`src/rtl/pipe_stage_reg.sv`:
```
// pipe_stage_reg: valid/ready pipeline stage with optional 2-entry skid buffer and flush
module pipe_stage_reg #(
    parameter int DATA_W     = 153,
    parameter int SKID       = 0,
    parameter int CLEAR_DATA = 1
) (
    input  logic              clk,
    input  logic              rst_n,
    input  logic              flush,
    input  logic              in_valid,
    output logic              in_ready,
    input  logic [DATA_W-1:0] in_data,
    output logic              out_valid,
    input  logic              out_ready,
    output logic [DATA_W-1:0] out_data,
    output logic [1:0]        count
);
    localparam bit CLR = CLEAR_DATA != 0;
    logic in_fire, out_fire;
    assign in_fire  = in_valid & in_ready;
    assign out_fire = out_valid & out_ready;
    if (SKID == 0) begin : g_reg
        logic              valid_q, valid_d;
        logic [DATA_W-1:0] data_q, data_d;
        // Flush wins, a new payload wins over draining, a drain without refill leaves a bubble
        always_comb begin
            valid_d = flush ? 1'b0 : in_fire ? 1'b1 : out_fire ? 1'b0 : valid_q;
            data_d  = (flush || (out_fire && !in_fire)) ? (CLR ? '0 : data_q) : in_fire ? in_data : data_q;
        end
        // Stage register
        always_ff @(posedge clk or negedge rst_n) begin
            if (!rst_n) begin
                valid_q <= 1'b0;
                data_q  <= '0;
            end else begin
                valid_q <= valid_d;
                data_q  <= data_d;
            end
        end
        assign in_ready  = out_ready | ~valid_q;
        assign out_valid = valid_q;
        assign out_data  = data_q;
        assign count     = {1'b0, valid_q};
    end else begin : g_skid
        typedef enum logic [1:0] {EMPTY = 2'd0, ONE = 2'd1, FULL = 2'd2} state_e;
        state_e            state_q, state_d;
        logic [DATA_W-1:0] main_q, main_d, skid_q, skid_d;
        logic              ready_q;
        // State and data registers; ready is registered so it never depends on out_ready
        always_ff @(posedge clk or negedge rst_n) begin
            if (!rst_n) begin
                state_q <= EMPTY;
                main_q  <= '0;
                skid_q  <= '0;
                ready_q <= 1'b1;
            end else begin
                state_q <= state_d;
                main_q  <= main_d;
                skid_q  <= skid_d;
                ready_q <= state_d != FULL;
            end
        end
        // Next state: main always holds the oldest entry, skid the younger one
        always_comb begin
            state_d = state_q;
            case (state_q)
                EMPTY:   state_d = in_fire ? ONE : EMPTY;
                ONE:     state_d = (in_fire && !out_fire) ? FULL : (!in_fire && out_fire) ? EMPTY : ONE;
                default: state_d = out_fire ? ONE : FULL;
            endcase
            if (flush) state_d = EMPTY;
            main_d = flush ? (CLR ? '0 : main_q)
                   : (in_fire && (state_q == EMPTY || out_fire)) ? in_data
                   : (out_fire && state_q == FULL) ? skid_q
                   : out_fire ? (CLR ? '0 : main_q) : main_q;
            skid_d = flush ? (CLR ? '0 : skid_q)
                   : (in_fire && !out_fire && state_q == ONE) ? in_data
                   : (out_fire && state_q == FULL) ? '0 : skid_q;
        end
        // Outputs decode straight from registers
        always_comb begin
            in_ready  = ready_q;
            out_valid = state_q != EMPTY;
            out_data  = main_q;
            count     = state_q;
        end
    end
endmodule

```
`config.mk`:
```
export PLATFORM = ihp-sg13g2
export DESIGN_NAME = pipe_stage_reg
export DESIGN_NICKNAME = d
export VERILOG_FILES = /design/src/rtl/pipe_stage_reg.sv
export SDC_FILE = /design/constraint.sdc
export NUM_CORES = 1
export LEC_CHECK = 0
export BUFFER_PORTS_ARGS = -buffer_cell sg13g2_buf_2
export CAP_MARGIN = 20
export CORE_MARGIN = 22
export CORE_UTILIZATION = 35
export CTS_CLUSTER_SIZE = 8
export DETAILED_ROUTE_END_ITERATION = 6
export SETUP_SLACK_MARGIN = 0.3
export SYNTH_ARGS = -nofsm -noshare
export SYNTH_HDL_FRONTEND = slang
export SYNTH_SLANG_ARGS = --single-unit
```
`constraint.sdc`:
```
create_clock -name clk -period 2.4 [get_ports clk]
set_input_delay 0.48 -clock clk [delete_from_list [all_inputs] [get_ports clk]]
set_output_delay 0.48 -clock clk [all_outputs]
set_load 0.01 [all_outputs]
```
==> flow_metrics.py, run 1 <==
metrics = {
    "finish": {
        "fill_cells": 2078,
        "area_delta_synth_final_pct": 36.7,
        "final_cells": 1122,
        "fin_nets": 1276,
        "design_area_um2": 17100,
        "n_antenna_cell": 0,
        "seq_area_um2": 7540,
        "multi_input_area_um2": 4200,
        "drive_gt1_frac": 0.331,
        "utilization": 0.489,
    },
    "timing": {
        "fanout_violations": 1,
        "rsz0062_at_grt": "no",
        "worstMarginPinSlew_ns": 0.259,
        "finalHoldViolCount": 0,
        "final_max_slew_viol_count": 0,
        "setup_slack_ns": 0.911,
        "setup_viol": 0,
        "fin_hold_ws_ns": 0.294,
        "slew_headroom": 0.897,
        "fin_crit_sh": 0.621,
        "setup-tns-final_ns": 0,
        "fin_crit_ns": 1.49,
        "skew_ns": 0.00428,
        "fmax_ghz": 0.671,
    },
    "global_routing": {
        "grt_pass1_vias": 7137,
        "grt_first_pass_wirelength_um": 52000,
        "antenna_found_initial": 0,
        "grt_usage": 0.0844,
        "gr-total-overflow": 0,
        "grt_max_degree": 17,
    },
    "logic_synthesis": {
        "syn_inst": 689,
        "synth_cell_types": 12,
        "synth-seq-cells": 154,
        "syn-num-nets": 847,
        "avgSynthCellArea_um2": 18.2,
        "seq_area_frac_synth": 0.601,
        "ys_warn_count": 1,
        "synth_area_um2": 12500,
    },
    "die": {
        "fp.dieH_um": 233,
        "core_area_um2": 35000,
        "rows": 49,
        "initial_core_util": 0.358,
        "tap_cells": 0,
        "die_w_um": 233,
        "ios": 315,
        "die_area_um2": 54400,
    },
    "setup_path": {
        "cp-start-kind": "flip-flop",
        "critPathBufInv": 1,
        "critPathCaptureType": "output pin",
        "path_cells": "nand2b_1 -> buf_2",
        "cp_slowest_cell": "nand2b_1",
        "critical_path.top_delay_family": "simple AND/OR/NAND/NOR gates",
        "critPathLaunch": "out_valid",
        "crit_required_ns": 1.92,
        "critical_path_class": "flip-flop to output pin",
        "path_max_fanout": 8,
        "crit_cells": 2,
        "r2r_cells": 6,
        "cpPeakStageDelay_ns": 0.26,
        "cp.arrival_ns": 1.01,
        "regToRegStartpoint": "out_valid",
    },
    "route": {
        "dr.pass1.iters": 4,
        "wl_per_cell_um": 31.3,
        "wirelength_um": 35100,
        "drt_iter0_markers": 237,
        "drc_errors": 0,
        "num_vias": 6391,
        "via_per_inst": 5.70,
        "ant_nets": 0,
    },
    "worst_hold_path": {
        "worstHoldStart": "in_data[60]",
        "whs_path_depth": 3,
        "hold_class": "input port to flip-flop",
    },
    "placement": {
        "dp_cells": 1067,
        "gp_congestion": 0.648,
        "port-buffer-count": 313,
        "placed_area_um2": 15600,
        "place_hpwl_um": 28500,
        "place_ws_ns": 0.628,
    },
    "clocking": {
        "clk_latency_ns": 0.37,
        "ctsResizeCount": 0,
        "ctsLongestPathBuffers": 3,
        "hold_buffers": 0,
        "ctsHtreeMaxLevel": 5,
        "cts_tree": "done",
        "cts_setup_buffers": 0,
        "clkTransAtPathRegs_ns": 0.03,
        "cts-buffers-inserted": 49,
        "root_buffer": "buf_8",
        "cts_sinks": 154,
    },
    "status": {
        "status": "finished with violations",
        "violations": "max-fanout violations",
    },
    "power": {
        "peakVddDrop_v": 0.00554,
        "power_density_nw_per_um2": 417,
        "power_mw": 7.15,
        "p_leak_nw": 1230,
    },
    "job": {
        "maxCapViolations": 0,
    },
}
## synth_stat cells (all sizes together)
cell type	count	area (µm²)
a21oi	154	1400
dfrbpq	154	7540
nand2b	154	1400
nand3	153	1390
buf	71	787
inv	1	5.44
mux2	1	18.1
tielo	1	7.26
## flip-flops by register name (all words and copies together) (netlist names)
| signal | cells |
|---|---|
| out_data | 153 |
| out_valid | 1 |
## layout make-up
type | count | share of cell area
Clock buffer | 49 | 0.0877
Clock inverter | 6 | 0.00191
Inverter | 1 | 0.000318
Multi-Input combinational cell | 462 | 0.245
Sequential cell | 154 | 0.440
Tie cell | 1 | 0.000423
Timing Repair Buffer | 449 | 0.224
## routing by layer
metal / global-route usage / wire [µm]
Metal3: 0.157 / 18500
Metal5: 0 / 0
Metal2: 0.182 / 16200
Metal4: 0 / 339
## power breakdown
group	total (mW)	switching [mW]	internal, mW
sequential	3.69	0.0465	3.64
clock	2.87	0.884	1.98
combinational	0.593	0.305	0.287
## placed cells by master (no fill, tap or decap), drive strengths merged
| cell | count |
|---|---|
| buf | 498 |
| nand2b | 154 |
| a21oi | 154 |
| dfrbpq | 154 |
| nand3 | 153 |
| inv | 7 |
| mux2 | 1 |
| tielo | 1 |
## path summary, 6_finish.rpt
kind / end / slack (ns)
hold reg to reg: out_data[0] / 0.30
min in group asynchronous: out_data[100] / 0.36
setup reg to reg: out_data[29] / 1.07
max in group asynchronous: out_data[49] / 1.35
setup / recovery: in_ready / 0.91
hold / removal: out_data[60] / 0.29
## cell families after synthesis
group,Yosys count,synth area share
DFF,154,0.601
AOI/OAI and AO/OA,154,0.111
and+or+nand+nor,307,0.222
other,1,0.000579
buffers and inverters,72,0.0632
muxes,1,0.00145
## tightest hold or removal path, stage by stage
cell	delay [ns]
buf_2	0.06
nand3_1	0.04
a21oi_1	0.05
(Power assumes the default switching activity.)
==> inputs of run 2 (changes only) <==
==> constraint.sdc (replaced) <==
create_clock -name clk -period 1.5 [get_ports clk]
set_input_delay 0.3 -clock clk [delete_from_list [all_inputs] [get_ports clk]]
set_output_delay 0.3 -clock clk [all_outputs]
set_load 0.01 [all_outputs]
==> flow_metrics.py, run 2 (same netlist as run 1, synthesis figures left out) <==
metrics = {
    "finish": {
        "fill_cells": 1997,
        "fin_nets": 1309,
        "utilization": 0.510,
        "drive_gt1_frac": 0.361,
        "layout_commonest_cell": "buf_2",
        "design_area_um2": 17900,
        "area_delta_synth_final_pct": 42.3,
        "n_antenna_cell": 0,
        "largest_reg_flops": 153,
        "final_cell_mix": "buf_2, nand2b_1, nand3_1, a21oi_1, dfrbpq_1",
        "final_cells": 1155,
    },
    "die": {
        "initial_core_util": 0.358,
        "die_area_um2": 54400,
        "core_area_um2": 35000,
        "tap_cells": 0,
        "ios": 315,
        "fp.dieH_um": 233,
        "rows": 49,
        "die_w_um": 233,
    },
    "route": {
        "wirelength_um": 36000,
        "dr.pass1.iters": 4,
        "drt_iter0_markers": 266,
        "num_vias": 6553,
        "ant_nets": 0,
        "drc_errors": 0,
        "wl_per_cell_um": 31.2,
        "via_per_inst": 5.67,
    },
    "clocking": {
        "cts_tree": "done",
        "ctsLongestPathBuffers": 3,
        "cts_sinks": 154,
        "hold_buffers": 0,
        "root_buffer": "buf_8",
        "clkTransAtPathRegs_ns": 0.03,
        "clk_latency_ns": 0.38,
        "cts-buffers-inserted": 49,
        "ctsHtreeMaxLevel": 5,
    },
    "job": {
        "maxCapViolations": 0,
    },
    "timing": {
        "fanout_violations": 1,
        "setup_viol": 0,
        "rsz0062_at_grt": "yes",
        "fin_crit_sh": 0.812,
        "worstMarginPinSlew_ns": 0.235,
        "slew_headroom": 0.906,
        "setup-tns-final_ns": 0,
        "finalHoldViolCount": 0,
        "fin_crit_ns": 1.22,
        "fmax_ghz": 0.821,
        "skew_ns": 0.0187,
        "final_max_slew_viol_count": 0,
    },
    "global_routing": {
        "grt_max_degree": 17,
        "grt_first_pass_wirelength_um": 52600,
        "antenna_found_initial": 0,
        "grt_usage": 0.0860,
        "grt_pass1_vias": 7218,
        "gr-total-overflow": 0,
    },
    "setup_path": {
        "r2r_cells": 11,
        "critPathLaunch": "out_valid",
        "cp_slowest_cell": "dfrbpq_2",
        "reg2reg_to": "out_data[12]",
        "path_max_fanout": 2,
        "regToRegStartpoint": "out_valid",
        "critPathBufInv": 4,
        "critical_path_class": "flip-flop to output pin",
        "cpPeakStageDelay_ns": 0.19,
        "timing.critical_path.mode_cell": "buf_16",
        "cp.arrival_ns": 0.92,
        "path_cells": "nand2b_1 -> buf_4 -> buf_8 -> buf_16 -> buf_16",
        "critPathCaptureType": "output pin",
        "reg2reg_slack_ns": 0.32,
        "cp-start-kind": "flip-flop",
        "crit_required_ns": 1.20,
        "critical_path.top_delay_family": "buffers and inverters",
    },
    "worst_hold_path": {
        "whs_path_depth": 3,
        "min_to": "out_data[93]",
        "worstHoldStart": "in_data[93]",
        "hold_class": "input port to flip-flop",
    },
    "placement": {
        "placed_area_um2": 15900,
        "place_hpwl_um": 29000,
        "port-buffer-count": 313,
        "gp_congestion": 0.639,
        "dp_cells": 1089,
    },
    "power": {
        "peakVddDrop_v": 0.0110,
        "power_mw": 11.5,
        "p_leak_nw": 1210,
        "power_density_nw_per_um2": 646,
    },
    "status": {
        "status": "finished with violations",
        "violations": "max-fanout violations",
    },
}
==> run 2: power breakdown <==
| group | total [mW] | internal, mW | switching, mW |
|---|---|---|---|
| sequential | 5.90 | 5.83 | 0.0745 |
| combinational | 1.04 | 0.532 | 0.511 |
| clock | 4.60 | 3.17 | 1.42 |
==> run 2: per-stage QoR <==
step	setup slack (ns)	hold slack, ns
floorplan	0.554	0.305
global placement	0.230	0.290
detailed placement	0.171	0.291
CTS	0.262	0.0768
global route	0.246	0.0301
finish	0.281	0.0976
==> run 2: routing by layer <==
metal / part of all wire / routed length [µm] / GRT usage
Metal3: 0.52 / 18800 / 0.161
Metal2: 0.47 / 16900 / 0.184
Metal4: 0.0099 / 358 / 0
Metal5: 0.00025 / 9 / 0
==> run 2: worst max-delay path by stage <==
| stage | endpoint | depth (start not counted) |
|---|---|---|
| detailed placement | out_data[137] | 7 |
| finish | in_ready | 5 |
| global route | in_ready | 5 |
| floorplan | in_ready | 4 |
| CTS | in_ready | 4 |
| global placement | out_data[8] | 6 |
==> run 2: worst min-delay path, stage by stage <==
cell	delay, ns
buf_2	0.06
nand3_1	0.04
a21oi_1	0.05
==> run 2: area by class of cell <==
| cell class | count | area [µm²] | share of cell area |
|---|---|---|---|
| sequential | 154 | 7550 | 0.423 |
| timing repair buffer | 482 | 4550 | 0.255 |
| multi-input combinational | 462 | 4210 | 0.236 |
| clock buffer | 49 | 1500 | 0.0842 |
| clock inverter | 6 | 32.7 | 0.00183 |
| tie | 1 | 7.26 | 0.000407 |
| inverter | 1 | 5.44 | 0.000305 |
==> run 2: what timing repair did <==
item                                    in CTS  in global routing
resized for setup                           13                 30
setup buffers                                9                  2
pin swaps                                    2                 10
endpoints found under the setup margin       1                 95
==> inputs of run 3 (changes only) <==
==> constraint.sdc (replaced) <==
create_clock -name clk -period 1.1 [get_ports clk]
set_input_delay 0.22 -clock clk [delete_from_list [all_inputs] [get_ports clk]]
set_output_delay 0.22 -clock clk [all_outputs]
set_load 0.01 [all_outputs]
==> flow_metrics.py, run 3 (same netlist as run 1, synthesis figures left out) <==
metrics = {
    "finish": {
        "n_antenna_cell": 0,
        "largest_reg_flops": 153,
        "drive_gt1_frac": 0.426,
        "area_delta_synth_final_pct": 76.9,
        "fill_cells": 1634,
        "fin_nets": 1512,
        "final_cell_mix": "buf_2, buf_1, nand3_1, nand2b_1, buf_8",
        "layout_commonest_cell": "buf_2",
    },
    "setup_path": {
        "regToRegStartpoint": "out_valid",
        "critical_path_class": "flip-flop to flip-flop",
        "path_max_fanout": 6,
        "crit_cells": 9,
        "crit_required_ns": 1.35,
        "cp.arrival_ns": 1.44,
        "critPathCaptureType": "flip-flop",
        "cpPeakStageDelay_ns": 0.21,
        "cp_slowest_cell": "dfrbpq_2",
        "critPathLaunch": "out_valid",
        "cp-start-kind": "flip-flop",
        "critical_path.top_delay_family": "buffers and inverters",
        "reg2reg_slack_ns": -0.09,
        "path_cells": "buf_8 -> buf_8 -> mux2_1 -> buf_8 -> buf_16 -> buf_16 -> buf_2 -> nand2b_1 -> a21oi_2",
        "reg2reg_to": "out_data[60]",
        "crit_path_end": "out_data[60]",
        "r2r_cells": 9,
        "critPathBufInv": 6,
        "timing.critical_path.mode_cell": "buf_8",
    },
    "placement": {
        "gp_congestion": 0.634,
        "place_hpwl_um": 29300,
        "port-buffer-count": 313,
    },
    "power": {
        "power_mw": 16.7,
        "p_leak_nw": 1060,
        "power_density_nw_per_um2": 751,
        "peakVddDrop_v": 0.0166,
    },
    "clocking": {
        "ctsHtreeMaxLevel": 5,
        "root_buffer": "buf_8",
        "clk_latency_ns": 0.37,
        "ctsLongestPathBuffers": 3,
        "cts_tree": "done",
        "clkTransAtPathRegs_ns": 0.03,
        "cts-buffers-inserted": 49,
        "cts_sinks": 154,
    },
    "global_routing": {
        "antenna_found_initial": 0,
        "grt_usage": 0.0913,
        "grt_pass1_vias": 7600,
        "grt_first_pass_wirelength_um": 56200,
        "gr-total-overflow": 0,
        "grt_max_degree": 17,
    },
    "worst_hold_path": {
        "hold_class": "input port to flip-flop",
    },
    "die": {
        "tap_cells": 0,
        "rows": 49,
        "die_w_um": 233,
        "fp.dieH_um": 233,
        "core_area_um2": 35000,
        "die_area_um2": 54400,
        "initial_core_util": 0.358,
        "ios": 315,
    },
    "route": {
        "drt_iter0_markers": 413,
        "wl_per_cell_um": 32.1,
        "drc_errors": 0,
        "num_vias": 7636,
        "via_per_inst": 5.62,
        "ant_nets": 0,
        "wirelength_um": 43600,
        "dr.pass1.iters": 5,
    },
    "timing": {
        "rsz0062_at_grt": "yes",
        "fmax_ghz": 0.837,
        "final_max_slew_viol_count": 0,
        "setup-tns-final_ns": -4.50,
        "fanout_violations": 1,
        "skew_ns": 0.0123,
        "slew_headroom": 0.904,
        "fin_crit_sh": 1.09,
        "setup_slack_ns": -0.0949,
        "fin_crit_ns": 1.19,
        "setup_viol": 113,
        "finalHoldViolCount": 0,
        "worstMarginPinSlew_ns": 0.242,
    },
    "job": {
        "maxCapViolations": 0,
    },
    "status": {
        "status": "finished with violations",
        "violations": "max-fanout violations, negative setup slack",
    },
}
run 3: stage by stage:
stage / worst slack [ns] / cells / cell area (µm²) / hold WS [ns] / util
after floorplan: 0.227 / 689 / 12600 / 0.305 / -
after global placement: 0.0274 / 1081 / 16300 / 0.288 / 0.465
after detailed placement: -0.0456 / 1083 / 16300 / 0.291 / 0.466
after CTS: -0.0873 / 1257 / 19400 / 0.00197 / 0.555
after global routing: -0.126 / 1358 / 22200 / 0.0101 / 0.634
final: -0.0949 / 1358 / 22200 / 0.0386 / 0.634
run 3: worst min path at each step:
stage                        from             to  slack (ns)  cells after the start
floorplan           out_data[141]  out_data[141]        0.30                      2
global placement     out_data[19]   out_data[19]        0.29                      2
detailed placement   out_data[19]   out_data[19]        0.29                      2
CTS                   in_data[69]   out_data[69]       0.002                      3
global route          in_data[45]   out_data[45]        0.01                      3
finish               in_data[107]  out_data[107]        0.04                      3
run 3: report_power, final:
part           internal, mW  switching (mW)
Sequential             8.00           0.137
Clock                  4.33            1.98
Combinational          1.34           0.879
Total                  13.7            3.00
run 3: tightest hold or removal path, cell delays in order:
cell and delay (ns):
buf_2 0.06, nand3_1 0.04, a21oi_1 0.05
run 3: metal layers:
metal | track usage | wire length, µm | share of wire
Metal2 | 0.203 | 22200 | 0.51
Metal3 | 0.165 | 20500 | 0.47
Metal4 | 0 | 937 | 0.021
Metal5 | 0 | 18 | 0.00041
run 3: area by class of cell:
type	instances	area, µm²	area share
Clock inverter	6	32.7	0.00147
Multi-Input combinational cell	462	4420	0.199
Timing Repair Buffer	685	8540	0.385
Clock buffer	49	1500	0.0678
Inverter	1	5.44	0.000245
Sequential cell	154	7680	0.346
Tie cell	1	7.26	0.000327
run 3: repair_timing:
| action | CTS | global route |
|---|---|---|
| hold buffers | 0 | 46 |
| pin swaps | 2 | 95 |
| endpoints found under the setup margin | 310 | 310 |
| hold endpoints to repair | 0 | 46 |
| setup buffers | 119 | 55 |
| gates resized for setup | 97 | 175 |
